[src/rtl/ls_pkg.sv]
// Shared definitions for the ls259 addressable latch: latch geometry,
// the operating-mode enum and the (G, CLR) mode decode.
package ls_pkg;

  localparam int LATCH_W = 8;
  localparam int ADDR_W  = 3;

  typedef enum logic [1:0] {
    ADDR_LATCH = 2'd0,
    MEMORY     = 2'd1,
    DEMUX      = 2'd2,
    CLEAR      = 2'd3
  } mode_e;

  // Map the active-low enable/clear pair onto an operating mode.
  // Anything that is not a clean 0/1 pattern falls into CLEAR, the safe state.
  function automatic mode_e decode_mode(input logic g, input logic clr);
    mode_e m;
    case ({g, clr})
      2'b01:   m = ADDR_LATCH;
      2'b11:   m = MEMORY;
      2'b00:   m = DEMUX;
      2'b10:   m = CLEAR;
      default: m = CLEAR;
    endcase
    return m;
  endfunction

endpackage

[src/rtl/ls_dec3to8.sv]
// Combinational one-hot 3-to-8 decoder with an active-high enable.
module ls_dec3to8
  import ls_pkg::*;
(
  input  logic               en,
  input  logic [ADDR_W-1:0]  sel,
  output logic [LATCH_W-1:0] onehot
);

  // Drive the selected bit high only while enabled.
  always_comb begin
    onehot = {LATCH_W{1'b0}};
    if (en) begin
      onehot[sel] = 1'b1;
    end else begin
      onehot = {LATCH_W{1'b0}};
    end
  end

endmodule

[src/rtl/ls259_addr_latch.sv]
// 8-bit addressable latch (74x259 behaviour, cycle-quantised).
// Optional input register stage ahead of mode/address decode; outputs are
// always taken straight from the q_r flops.
module ls259_addr_latch
  import ls_pkg::*;
#(
  parameter int IN_REG = 1
) (
  input  logic clk,
  input  logic rst,
  input  logic s0,
  input  logic s1,
  input  logic s2,
  input  logic d,
  input  logic g,    // enable, active-low
  input  logic clr,  // clear, active-low
  output logic q0,
  output logic q1,
  output logic q2,
  output logic q3,
  output logic q4,
  output logic q5,
  output logic q6,
  output logic q7
);

  // Sampled view of the control inputs (registered or direct).
  logic              g_s;
  logic              clr_s;
  logic [ADDR_W-1:0] addr_s;
  logic              d_s;

  mode_e             mode_s;
  logic              wr_en_s;
  logic [LATCH_W-1:0] sel_s;
  logic [LATCH_W-1:0] q_next_s;
  logic [LATCH_W-1:0] q_r;

  if (IN_REG != 0) begin : g_in_reg
    logic              g_r;
    logic              clr_r;
    logic [ADDR_W-1:0] addr_r;
    logic              d_r;

    // Input stage; reset parks it in MEMORY so no stale write follows reset.
    always_ff @(posedge clk) begin
      if (rst) begin
        g_r    <= 1'b1;
        clr_r  <= 1'b1;
        addr_r <= {ADDR_W{1'b0}};
        d_r    <= 1'b0;
      end else begin
        g_r    <= g;
        clr_r  <= clr;
        addr_r <= {s2, s1, s0};
        d_r    <= d;
      end
    end

    assign g_s    = g_r;
    assign clr_s  = clr_r;
    assign addr_s = addr_r;
    assign d_s    = d_r;
  end else begin : g_direct
    assign g_s    = g;
    assign clr_s  = clr;
    assign addr_s = {s2, s1, s0};
    assign d_s    = d;
  end

  assign mode_s  = decode_mode(g_s, clr_s);
  assign wr_en_s = (mode_s == ADDR_LATCH) || (mode_s == DEMUX);

  ls_dec3to8 u_dec (
    .en     (wr_en_s),
    .sel    (addr_s),
    .onehot (sel_s)
  );

  // Next latch contents from the mode table.
  always_comb begin
    q_next_s = q_r;
    case (mode_s)
      ADDR_LATCH: q_next_s = (q_r & ~sel_s) | (sel_s & {LATCH_W{d_s}});
      MEMORY:     q_next_s = q_r;
      DEMUX:      q_next_s = sel_s & {LATCH_W{d_s}};
      CLEAR:      q_next_s = {LATCH_W{1'b0}};
      default:    q_next_s = {LATCH_W{1'b0}};
    endcase
  end

  // Output latch register; reset wins over any pending write.
  always_ff @(posedge clk) begin
    if (rst) begin
      q_r <= {LATCH_W{1'b0}};
    end else begin
      q_r <= q_next_s;
    end
  end

  assign q0 = q_r[0];
  assign q1 = q_r[1];
  assign q2 = q_r[2];
  assign q3 = q_r[3];
  assign q4 = q_r[4];
  assign q5 = q_r[5];
  assign q6 = q_r[6];
  assign q7 = q_r[7];

endmodule

[config.mk]
export PLATFORM = asap7
export DESIGN_NAME = ls259_addr_latch
export DESIGN_NICKNAME = d
export VERILOG_FILES = /design/src/rtl/ls_pkg.sv /design/src/rtl/ls_dec3to8.sv /design/src/rtl/ls259_addr_latch.sv
export SDC_FILE = /design/constraint.sdc
export NUM_CORES = 1
export LEC_CHECK = 0
export BUFFER_PORTS_ARGS = -buffer_cell BUFx3_ASAP7_75t_R
export CORE_MARGIN = 1
export CORE_UTILIZATION = 55
export CORNER = TC
export CTS_BUF_LIST = BUFx8_ASAP7_75t_R BUFx16f_ASAP7_75t_R
export DETAILED_ROUTE_END_ITERATION = 6
export GPL_TIMING_DRIVEN = 1
export PLACE_DENSITY = 0.81
export SLEW_MARGIN = 20
export SYNTH_ARGS = -nofsm -noshare
export SYNTH_HDL_FRONTEND = slang
export SYNTH_HIERARCHICAL = 1
export SYNTH_MINIMUM_KEEP_SIZE = 0
export SYNTH_SLANG_ARGS = --single-unit
[constraint.sdc]
# times in ps, capacitances in fF
create_clock -name clk -period 540 [get_ports clk]
set_input_delay 0 -clock clk [delete_from_list [all_inputs] [get_ports clk]]
set_output_delay 0 -clock clk [all_outputs]
set_load 2 [all_outputs]
; Word-level counts from Yosys, hierarchy flattened
; Cells that the tools add are included.
[word_totals]
regBits = 14
inputBits = 8
output_inout_bits = 8
wordCells = 26
[classes]
order_cmp = 2
n_eq_ne = 6
mux = 5
bitwise = 4
n_reduce_logical = 4
[ops]
columns = operator, n
row1 = case mux 8 bit (3 select lines), 1
row2 = AND 8 bit, 2
row3 = equality test 2 bit (second input constant), 4
row4 = two-way mux 8 bit, 1
row5 = inverter 8 bit, 1
row6 = OR 8 bit, 1
row7 = case mux 2 bit (4 select lines), 1
row8 = equality test 2 x 1 -> 1 bit (second input constant), 2
row9 = logical NOT 2 bit, 2
row10 = < comparator 3 x 4 -> 1 bit (second input constant), 1
row11 = demux 1 bit (select 3 bit), 1
row12 = >= comparator 3 x 1 -> 1 bit (second input constant), 1
row13 = logical AND 1 bit, 1
row14 = logical OR 1 bit, 1
row15 = two-way mux 1 bit, 1

; Depth between registers and ports, before layout
; Gate-level depths: netlist (run 1).
[logic_depth]
word_depth = 9
mapped_depth = 5
ltp_nobuf = 5

; Modules after synthesis
; The synthesis (run 1) kept the hierarchy.
[by_module_without_submodules]
columns = mod, instances, cells_each, area_each_um2, seq_area_each_um2
row1 = ls259_addr_latch, 1, 60, 8.427, 4.082
row2 = ls_dec3to8, 1, 12, 1.181, 0.000

; Worst setup path after synthesis (run 1)
; Ideal clock, no wire load.
[synth_timing]
path_type = flip-flop to flip-flop
from = register g_in_reg.g_r
to = register q_r[2]
setup_ps = 17.9
arrival_time_ps = 179.1
required_ps = 522.1
slack_ps = 343.0
path_stages_with_launch = 4
path_buffers = 0
synth_period_minus_slack_ps = 197.0
path_cell_list = DFFHQNx1 AND4x2 AND3x1 OA21x2
[synth_via]
elab_chain_len = 9
elab_cells_between_ends = 16
classes_between = eq/ne: 6 / mux: 3 / bitwise: 4 / reduce/logical: 3
[synth_lines]
columns = item, line_no
row1 = start: declaration, ls259_addr_latch.sv:40  ; logic g_r;
row2 = start signal: assignment, ls259_addr_latch.sv:53  ; g_r <= g;
row3 = "equality test 2 bit, or another cell as far along", ls_pkg.sv:19  ; case ({g, clr})
row4 = case mux 2 bit (4 select lines) *, ls_pkg.sv:19
row5 = equality test 2 bit or logical NOT 2 bit (tied branches), ls259_addr_latch.sv:72  ; assign wr_en_s = (mode_s == ADDR_LATCH) || (mode_s == DEMUX);
row6 = logical OR 1 bit *, ls259_addr_latch.sv:72
row7 = two-way mux 8 bit *, ls_dec3to8.sv:13  ; if (en) begin
row8 = named net sel_s[2], ls259_addr_latch.sv:35  ; logic [LATCH_W-1:0] sel_s;
row9 = inverter 8 bit, ls259_addr_latch.sv:84  ; ADDR_LATCH: q_next_s = (q_r & ~sel_s) | (sel_s & {LATCH_W{d_s}});
row10 = AND 8 bit, ls259_addr_latch.sv:84
row11 = OR 8 bit, ls259_addr_latch.sv:84
row12 = case mux 8 bit (3 select lines) *, ls259_addr_latch.sv:83  ; case (mode_s)
row13 = end signal: assignment, ls259_addr_latch.sv:95  ; q_r <= {LATCH_W{1'b0}};
row14 = end signal: assignment, ls259_addr_latch.sv:97  ; q_r <= q_next_s;
row15 = end: declaration, ls259_addr_latch.sv:37  ; logic [LATCH_W-1:0] q_r;
; Mark *: on every way through the listed nets, which the timed path passes. The rest lies on a longest branch.
; A chain may end at the register's enable or synchronous reset.

; Worst setup path after layout (run 1)
; Same ends and word-level chain as after synthesis.

==> impl_metrics.py, run 1 <==
metrics = {
    "grt": {
        "grt_use_m4_pct": 3.51,
        "grt_first_pass_wirelength_um": 269,
        "grtUsageTotal_pct": 6.01,
        "gr-usage-m3_pct": 11.8,
        "grt_max_degree": 25,
        "number_of_global_route_vias_before_repair": 673,
        "global_route.peak_usage_layer": "M3",
        "globalRoute.totalOverflow": 0,
        "m2_usage_pct": 10.6,
    },
    "power": {
        "pwr-share-comb_pct": 8.5,
        "power.clock.fraction_pct": 47.7,
        "internal-power_uw": 60.0,
        "power_density_nw_per_um2": 5630,
        "netSwitchingPower_uw": 15.0,
        "p_leak_uw": 0.0125,
        "power.sequential.fraction_pct": 43.8,
        "worst_ir_drop_vdd_mv": 2.08,
        "power.switching_fraction_pct": 20.0,
    },
    "sta": {
        "worst_pin_slew_ps": 167,
        "period_minus_slack_ps": 240,
        "post-route-period-util_pct": 44.5,
        "final.setup.tns_ps": 0,
        "grt_setup_unrepaired": "false",
        "maxSlewHeadroom_pct": 47.9,
        "fmaxAchievable_mhz": 4170,
        "finalMaxSlewViolations": 0,
        "hold_viol_final": 0,
        "final-setup-viol-count": 0,
        "skew_ps": 1.39,
    },
    "outcome": {
        "status": "finished, final reports clean",
    },
    "clock_tree": {
        "tritoncts.num_buffers": 3,
        "post_cts_resize_count": 0,
        "cts_root_buffer": "BUFx8",
        "tritoncts": "done",
        "insertion_delay_ps": 43,
        "clkSinkCount": 14,
        "ctsLongestPathBuffers": 2,
        "cts.reportedPaths.clkPinSlew_ps": 13,
        "cts_htree_levels": 1,
        "post_cts.repair.setup_buffers": 0,
    },
    "drt": {
        "drt-total-wl_um": 154,
        "drt_pass1_iterations": 4,
        "wl_m3_um": 71,
        "routed-wl-m4_um": 17,
        "wirelength_m2_um": 57,
        "num_vias": 690,
        "drt_first_iter_violations": 11,
        "routed_via_density": 5.19,
        "drt.antenna.violating_nets": 0,
        "post-route-drc-count": 0,
        "avgRoutedWirePerCell_um": 1.16,
    },
    "placed_design": {
        "numPortBuffers": 15,
        "detailed_place.area_um2": 11.5,
        "gp_congestion": 0.490,
        "detailed_place_hpwl_um": 101,
    },
    "worst_setup_path": {
        "timing.critical_path.slowest_stage_cell": "DFFHQNx1",
        "cp_delay_by_family_top": "flip-flops",
        "critPathMaxStageDelay_ps": 122,
        "critical_path_data_arrival_time_ps": 273,
        "endpoint_kind": "flop",
        "timing.critical_path.cells": "AND4x2 -> AND3x1 -> OA21x2",
        "crit_buf_inv": 0,
        "critPathKind": "flop to flop",
        "worstPathRequired_ps": 573,
        "worstPathMaxFanout": 24,
        "startpoint_type": "flop",
    },
    "synth": {
        "post_synth_num_cell_types": 15,
        "async_reset_ff_share_pct": 0,
        "synth.cells.most_frequent": "DFFHQNx1, INVx1, AND3x1, AOI211x1, OA21x2",
        "synth_area_leaders": "DFFHQNx1, AOI211x1, OA21x2, AND3x1, AND4x2",
        "synth.largest_area_cell": "DFFHQNx1",
        "postSynthRegisterBits": 14,
        "post-synth-top-count-cell": "DFFHQNx1",
        "sequential_share_of_the_synthesized_area_pct": 42.5,
        "postSynthCellCount": 72,
        "synthDominantCellAreaShare_pct": 42.5,
        "synth_area_per_cell_um2": 0.133,
        "synth.net_count": 80,
        "synth_area_um2": 9.61,
        "synth_ff_type": "DFFHQNx1",
        "warning_count_from_the_yosys_run": 33,
    },
    "floorplan": {
        "top_ports": 16,
        "num_rows": 15,
        "die_height_um": 6.18,
        "coreArea_um2": 16.6,
        "floorplan.die_area_um2": 38.2,
        "floorplan.initialDensity_pct": 57.8,
        "die_w_um": 6.18,
    },
    "layout": {
        "area_growth_syn_to_layout_pct": 38.4,
        "final_nets": 112,
        "post-route-cell-area_um2": 13.3,
        "post_route_cells_drive_above_1_share_pct": 58.3,
        "antennaDiodeCount": 0,
        "fillerInstances": 67,
    },
    "worst_hold_path": {
        "worst_hold_path_type": "primary input to flop",
    },
    "run": {
        "drv_cap": 0,
    },
}
## tightest hold or removal path, stage by stage
cell    delay, ps
BUFx2          15
BUFx3          16
BUFx2          17
AND2x2         18
## sequential cells by signal, indices dropped and copies added, names as in the netlist
name          flops
addr_s            3
d_s               1
q_r               8
g_in_reg.g_r      1
clr_s             1
## final cells by class
cell class,count,area (um^2),share of cell area (%)
sequential,14,4.08,30.7
clock buffer,4,0.700,5.26
timing repair buffer,30,2.41,18.1
multi-input combinational,39,4.43,33.3
tap,30,0.875,6.58
inverter,16,0.802,6.03
## metrics by stage
stage	hold WS (ps)	setup WS, ps	instances	util [%]	total power [uW]
after floorplan	6.05	343	72	-	37.0
after global placement	21.3	298	114	69.2	38.0
after detailed placement	21.4	295	114	69.2	38.1
after CTS	8.03	301	133	80.0	74.9
after global routing	8.59	291	133	80.0	76.6
final	8.89	300	133	80.0	74.9
## per-layer routing
metal,part of all wire [%],vias up
M3,46,38
M5,5.2,0
M6,0,0
M1,-,304
M4,11,9
M2,37,339
M7,0,-
## cell usage in the layout, fill, tap and decap left out
cell type,Yosys,layout
INVx4,1,1
BUFx2,2,15
INVx2,2,2
BUFx8,0,4
AND4x2,6,6
AND3x1,8,8
DFFHQNx1,14,14
AND2x2,4,4
AOI211x1,8,8
OA21x2,8,8
NOR2x1,1,1
AND3x2,2,2
OR2x2,2,2
INVx1,12,12
BUFx3,0,15
INVx3,1,1
## final timing paths
path	from	slack, ps	end	cells after the start
worst max-delay path	g_in_reg.g_r$_SDFF_PP1_	300	q_r[2]$_SDFFE_PP0N_	3
worst min-delay path	s0	9	addr_s[0]$_SDFF_PP0_	4
worst max register to register	g_in_reg.g_r$_SDFF_PP1_	300	q_r[2]$_SDFFE_PP0N_	3
worst min register to register	q_r[5]$_SDFFE_PP0N_	76	q_r[5]$_SDFFE_PP0N_	2
## power groups by stage
| stage | sequential (uW) | clock (uW) | combinational (uW) |
|---|---|---|---|
| after floorplan | 32.9 | 0 | 4.11 |
| after global placement | 33.6 | 0 | 4.42 |
| after detailed placement | 33.6 | 0 | 4.47 |
| after CTS | 32.8 | 35.8 | 6.28 |
| after global routing | 32.9 | 37.0 | 6.69 |
| final | 32.8 | 35.7 | 6.41 |
## cells by family (layout without fill, tap and decap cells)
group / Yosys count / in the layout / share of synthesized area [%]
AO/OA/AOI/OAI: 16 / 16 / 23.1
buffers and inverters: 19 / 50 / 11.4
flip-flops: 14 / 14 / 42.5
AND/OR/NAND/NOR: 23 / 23 / 23.1
## timing repair
item                                    CTS  global route
endpoints found under the setup margin    0             0
endpoints found under the hold margin     6             0
hold buffers                             15             0
Note: power is estimated with default switching activity, not from simulation.
==> run 2, diff against run 1 <==
- CORE_ASPECT_RATIO: not set -> 1.2
- CORE_UTILIZATION: 55 -> 47
- PLACE_DENSITY: 0.81 -> 0.74
- clock period: 540 -> 210 ps (I/O delays scaled with it)
==> run 2 against run 1 <==
  * Power increased by 130%
  * Register-to-register slack lost 270 ps
  * Setup slack lost 270 ps
  * Final cell count is 4.5% higher
  * Critical endpoint is now q_r[5]$_SDFFE_PP0N_
  * Largest cell class unchanged
  * Highest routed layer unchanged
==> impl_metrics.py, run 2 (synthesized netlist as in run 1, its figures left out) <==
metrics = {
    "outcome": {
        "status": "finished, final reports clean",
    },
    "drt": {
        "drt_first_iter_violations": 14,
        "drt_pass1_iterations": 2,
        "post-route-drc-count": 0,
        "drt.antenna.violating_nets": 0,
        "routed-wl-m4_um": 15,
        "avgRoutedWirePerCell_um": 1.11,
        "drt-total-wl_um": 154,
        "wirelength_m2_um": 49,
        "routed_via_density": 5.05,
        "wl_m3_um": 81,
        "num_vias": 702,
    },
    "clock_tree": {
        "post_cts_resize_count": 0,
        "tritoncts": "done",
        "clkSinkCount": 14,
        "tritoncts.num_buffers": 3,
        "cts_htree_levels": 1,
        "ctsLongestPathBuffers": 2,
        "insertion_delay_ps": 43,
        "cts_root_buffer": "BUFx8",
        "cts.reportedPaths.clkPinSlew_ps": 13,
    },
    "layout": {
        "max_flop_register": "q_r",
        "post_route_cells_drive_above_1_share_pct": 58.3,
        "post-route-cell-area_um2": 13.4,
        "total_area_of_multi_input_combinational_cells_um2": 4.43,
        "fillerInstances": 109,
        "mostFrequentLayoutCells": "BUFx2, BUFx3, DFFHQNx1",
        "antennaDiodeCount": 0,
        "seqCellArea_um2": 4.08,
        "final_nets": 113,
        "largest_register_ff_count": 8,
        "area_growth_syn_to_layout_pct": 39.9,
        "instances_no_fill": 139,
    },
    "sta": {
        "final.setup.tns_ps": 0,
        "post-route-period-util_pct": 87.5,
        "maxSlewHeadroom_pct": 71.5,
        "final-setup-viol-count": 0,
        "grt_setup_unrepaired": "false",
        "worst_pin_slew_ps": 91.1,
        "finalMaxSlewViolations": 0,
        "hold_viol_final": 0,
        "fmaxAchievable_mhz": 5440,
        "skew_ps": 1.54,
        "period_minus_slack_ps": 184,
    },
    "grt": {
        "grt_max_degree": 25,
        "globalRoute.totalOverflow": 0,
        "grt_first_pass_wirelength_um": 278,
        "number_of_global_route_vias_before_repair": 726,
        "grtUsageTotal_pct": 5.22,
    },
    "power": {
        "pwr-share-comb_pct": 10.8,
        "worst_ir_drop_vdd_mv": 6.24,
        "power.switching_fraction_pct": 21.0,
        "power.sequential.fraction_pct": 46.9,
        "power_density_nw_per_um2": 13100,
        "p_leak_uw": 0.0125,
        "netSwitchingPower_uw": 37.0,
        "internal-power_uw": 139,
        "power.clock.fraction_pct": 42.3,
    },
    "worst_hold_path": {
        "worst_hold_path_type": "primary input to flop",
        "whs_endpoint": "d_s$_SDFF_PP0_",
        "hold_depth": 4,
        "hold_path_startpoint": "d",
    },
    "worst_setup_path": {
        "critPathKind": "flop to flop",
        "r2r_start": "g_in_reg.g_r$_SDFF_PP1_",
        "reg2reg_setup_slack_ps": 26,
        "endpoint_kind": "flop",
        "worstPathRequired_ps": 242,
        "critical_path_data_arrival_time_ps": 216,
        "worstPathMaxFanout": 24,
        "worst-r2r-cell-count": 4,
        "crit-reg2reg-capture": "q_r[5]$_SDFFE_PP0N_",
        "startpoint_type": "flop",
    },
    "placed_design": {
        "numPortBuffers": 15,
        "place.detailed.instances": 121,
        "gp_congestion": 0.480,
        "detailed_place_hpwl_um": 99.6,
        "detailed_place.area_um2": 11.8,
    },
    "run": {
        "drv_cap": 0,
    },
    "floorplan": {
        "die_height_um": 6.95,
        "num_rows": 18,
        "top_ports": 16,
        "floorplan.initialDensity_pct": 48.8,
        "floorplan.die_area_um2": 42.6,
        "die_w_um": 6.13,
        "coreArea_um2": 19.7,
    },
}
-- run 2: through the flow --
step	power, uW	setup slack, ps	utilization (%)	hold slack [ps]
floorplan	95.0	13.0	-	6.05
global placement	98.6	22.4	60.1	21.3
detailed placement	98.8	21.8	60.1	21.4
CTS	176	26.5	68.3	8.86
global route	180	21.4	68.3	9.41
finish	176	26.3	68.3	8.48
-- run 2: how the worst max path moves through the flow --
stage / start / endpoint / slack (ps)
final: g_in_reg.g_r$_SDFF_PP1_ / q_r[5]$_SDFFE_PP0N_ / 26
after global routing: addr_s[1]$_SDFF_PP0_ / q_r[0]$_SDFFE_PP0N_ / 21
after global placement: g_in_reg.g_r$_SDFF_PP1_ / q_r[5]$_SDFFE_PP0N_ / 22
after detailed placement: g_in_reg.g_r$_SDFF_PP1_ / q_r[5]$_SDFFE_PP0N_ / 22
after floorplan: g_in_reg.g_r$_SDFF_PP1_ / q_r[2]$_SDFFE_PP0N_ / 13
after CTS: g_in_reg.g_r$_SDFF_PP1_ / q_r[5]$_SDFFE_PP0N_ / 27
-- run 2: power groups by stage --
stage / logic [uW] / clock network, uW / registers, uW
floorplan: 10.6 / 0 / 84.5
global placement: 14.0 / 0 / 84.6
detailed placement: 14.2 / 0 / 84.6
CTS: 18.8 / 74.3 / 82.6
global route: 19.9 / 77.7 / 82.6
finish: 19.1 / 74.5 / 82.5
-- run 2: metal layers --
layer  share of wire [%]  track usage (%)  vias to the layer above
M7                     0                0                        -
M6                     0                0                        0
M5                   4.5             3.08                        0
M4                   9.7             3.54                       10
M3                    53             10.7                       20
M2                    32             8.33                      367
M1                     -                -                      305
-- run 2: timing repair --
item / 4_1_cts / 5_1_grt
setup buffers: 0 / 0
hold endpoints to repair: 6 / 0
hold buffers: 15 / 0
-- run 2: layout make-up --
type                       instances  area share [%]
multi-input combinational         39            33.0
sequential                        14            30.4
timing repair buffer              31            19.0
tap                               36            7.81
inverter                          16            5.97
clock buffer                       3            3.90
-- run 2: worst max-delay path, cell delays in order (launching register included) --
cell and delay, ps:
DFFHQNx1 53, BUFx6f 30, AND4x2 41, AND3x1 25, OA21x2 21
==> run 3, diff against run 2 <==
- ABC_CLOCK_PERIOD_IN_PS: not set -> 210
- CORE_UTILIZATION: 47 -> 30
- PLACE_DENSITY: 0.74 -> not set
==> run 3 against run 2 <==
  * First-iteration DRC count fell by 50%
  * Global-route usage down 1.6 points
  * Clock power shrank 0.9%
  * Critical path type unchanged
  * Sequential share of layout area decreased by 0.77 points
  * Clock skew shrank 0.35 ps
  * Largest power group unchanged
  * Setup slack got worse by 4.8 ps
  * Via count down 1.6%
  * Count of clock-buffer cells in the layout did not move
  * Largest cell class unchanged
  * Die area increased by 38%
  * Maximum frequency fell by 2.6%
==> impl_metrics.py, run 3 (synthesized netlist as in run 1, its figures left out) <==
metrics = {
    "worst_setup_path": {
        "crit_buf_inv": 0,
        "startpoint_type": "flop",
        "critical_path_data_arrival_time_ps": 220,
        "worstPathRequired_ps": 242,
        "r2r_start": "g_in_reg.g_r$_SDFF_PP1_",
        "critPathKind": "flop to flop",
        "timing.critical_path.from": "g_in_reg.g_r$_SDFF_PP1_",
        "critPathMaxStageDelay_ps": 81,
        "endpoint_kind": "flop",
        "timing.critical_path.slowest_stage_cell": "DFFHQNx1",
        "worstPathMaxFanout": 11,
        "timing.critical_path.cells": "AND4x2 -> AND3x1 -> OA21x2",
        "cp_delay_by_family_top": "flip-flops",
    },
    "clock_tree": {
        "cts_htree_levels": 1,
        "tritoncts.num_buffers": 3,
        "tritoncts": "done",
        "insertion_delay_ps": 43,
        "cts.reportedPaths.clkPinSlew_ps": 12,
        "cts_root_buffer": "BUFx8",
        "post_cts_resize_count": 0,
        "ctsLongestPathBuffers": 2,
        "clkSinkCount": 14,
    },
    "power": {
        "p_leak_uw": 0.0126,
        "power_density_nw_per_um2": 12700,
        "worst_ir_drop_vdd_mv": 6.58,
    },
    "worst_hold_path": {
        "worst_hold_path_type": "primary input to flop",
        "hold_path_startpoint": "d",
    },
    "drt": {
        "drt_pass1_iterations": 2,
        "wl_m3_um": 81,
        "avgRoutedWirePerCell_um": 1.01,
        "drt.antenna.violating_nets": 0,
        "drt-total-wl_um": 151,
        "routed-wl-m4_um": 13,
        "drt_first_iter_violations": 7,
        "post-route-drc-count": 0,
        "num_vias": 691,
        "routed_via_density": 4.64,
        "wirelength_m2_um": 53,
    },
    "sta": {
        "final.setup.tns_ps": 0,
        "worst_pin_slew_ps": 91.0,
        "period_minus_slack_ps": 189,
        "post-route-period-util_pct": 89.8,
        "hold_viol_final": 0,
        "fmaxAchievable_mhz": 5300,
        "maxSlewHeadroom_pct": 71.6,
        "final-setup-viol-count": 0,
        "skew_ps": 1.19,
        "finalMaxSlewViolations": 0,
        "grt_setup_unrepaired": "false",
    },
    "placed_design": {
        "gp_congestion": 0.457,
        "numPortBuffers": 15,
        "detailed_place.area_um2": 12.2,
        "detailed_place_hpwl_um": 108,
    },
    "layout": {
        "antennaDiodeCount": 0,
        "layout_commonest_cell": "BUFx3",
        "post_route_cells_drive_above_1_share_pct": 59.0,
        "max_flop_register": "q_r",
        "final_util_pct": 45.3,
        "mostFrequentLayoutCells": "BUFx3, BUFx2, DFFHQNx1",
        "area_growth_syn_to_layout_pct": 43.6,
        "post-route-cell-area_um2": 13.8,
        "final_nets": 115,
        "largest_register_ff_count": 8,
    },
    "grt": {
        "grt_max_degree": 13,
        "number_of_global_route_vias_before_repair": 718,
        "grtUsageTotal_pct": 3.59,
        "grt_first_pass_wirelength_um": 275,
        "globalRoute.totalOverflow": 0,
    },
    "floorplan": {
        "die_height_um": 8.20,
        "floorplan.die_area_um2": 58.8,
        "floorplan.initialDensity_pct": 31.5,
        "num_rows": 22,
        "coreArea_um2": 30.5,
        "top_ports": 16,
        "die_w_um": 7.17,
    },
    "run": {
        "drv_cap": 0,
    },
    "outcome": {
        "status": "finished, final reports clean",
    },
}
## run 3: worst paths after layout
kind | slack (ps) | cells past startpoint | end
hold reg to reg | 76 | 2 | q_r[6]$_SDFFE_PP0N_
setup reg to reg | 21 | 3 | q_r[5]$_SDFFE_PP0N_
hold / removal | 9 | 4 | d_s$_SDFF_PP0_
setup / recovery | 21 | 3 | q_r[5]$_SDFFE_PP0N_
## run 3: area by class of cell
cell class,instances,area (um^2)
clock buffer,3,0.525
multi-input combinational,39,4.43
inverter,16,0.802
sequential,14,4.08
fill,163,16.7
tap,44,1.28
timing repair buffer,33,2.67
## run 3: timing repair
| action | CTS | global route |
|---|---|---|
| endpoints found under the setup margin | 0 | 0 |
| hold buffers | 15 | 0 |
| endpoints found under the hold margin | 6 | 0 |
| setup buffers | 0 | 0 |
## run 3: worst min-delay path, stage by stage
cell and delay (ps):
BUFx2 15, BUFx3 16, BUFx2 17, AND2x2 18
## run 3: stage by stage
stage	worst slack, ps	instances	total power (uW)	hold slack (ps)
finish	21.4	149	176	8.99
CTS	23.5	149	177	8.78
global route	15.9	149	180	8.76
global placement	20.0	131	99.2	21.3
detailed placement	18.6	131	99.3	21.5
floorplan	13.0	72	95.0	6.05
## run 3: where the power goes
group	internal, uW	switching (uW)
registers	80.8	2.45
logic	10.2	8.51
clock network	48.5	25.3
total	139	36.3
## run 3: routing by layer
layer  up-vias  GRT usage (%)  share of wire, %
M1         309              -                 -
M2         351           6.11                35
M3          23           8.09                54
M4           8           1.94               8.6
M5           0           1.22               2.0
M6           0              0                 0
M7           -              0                 0
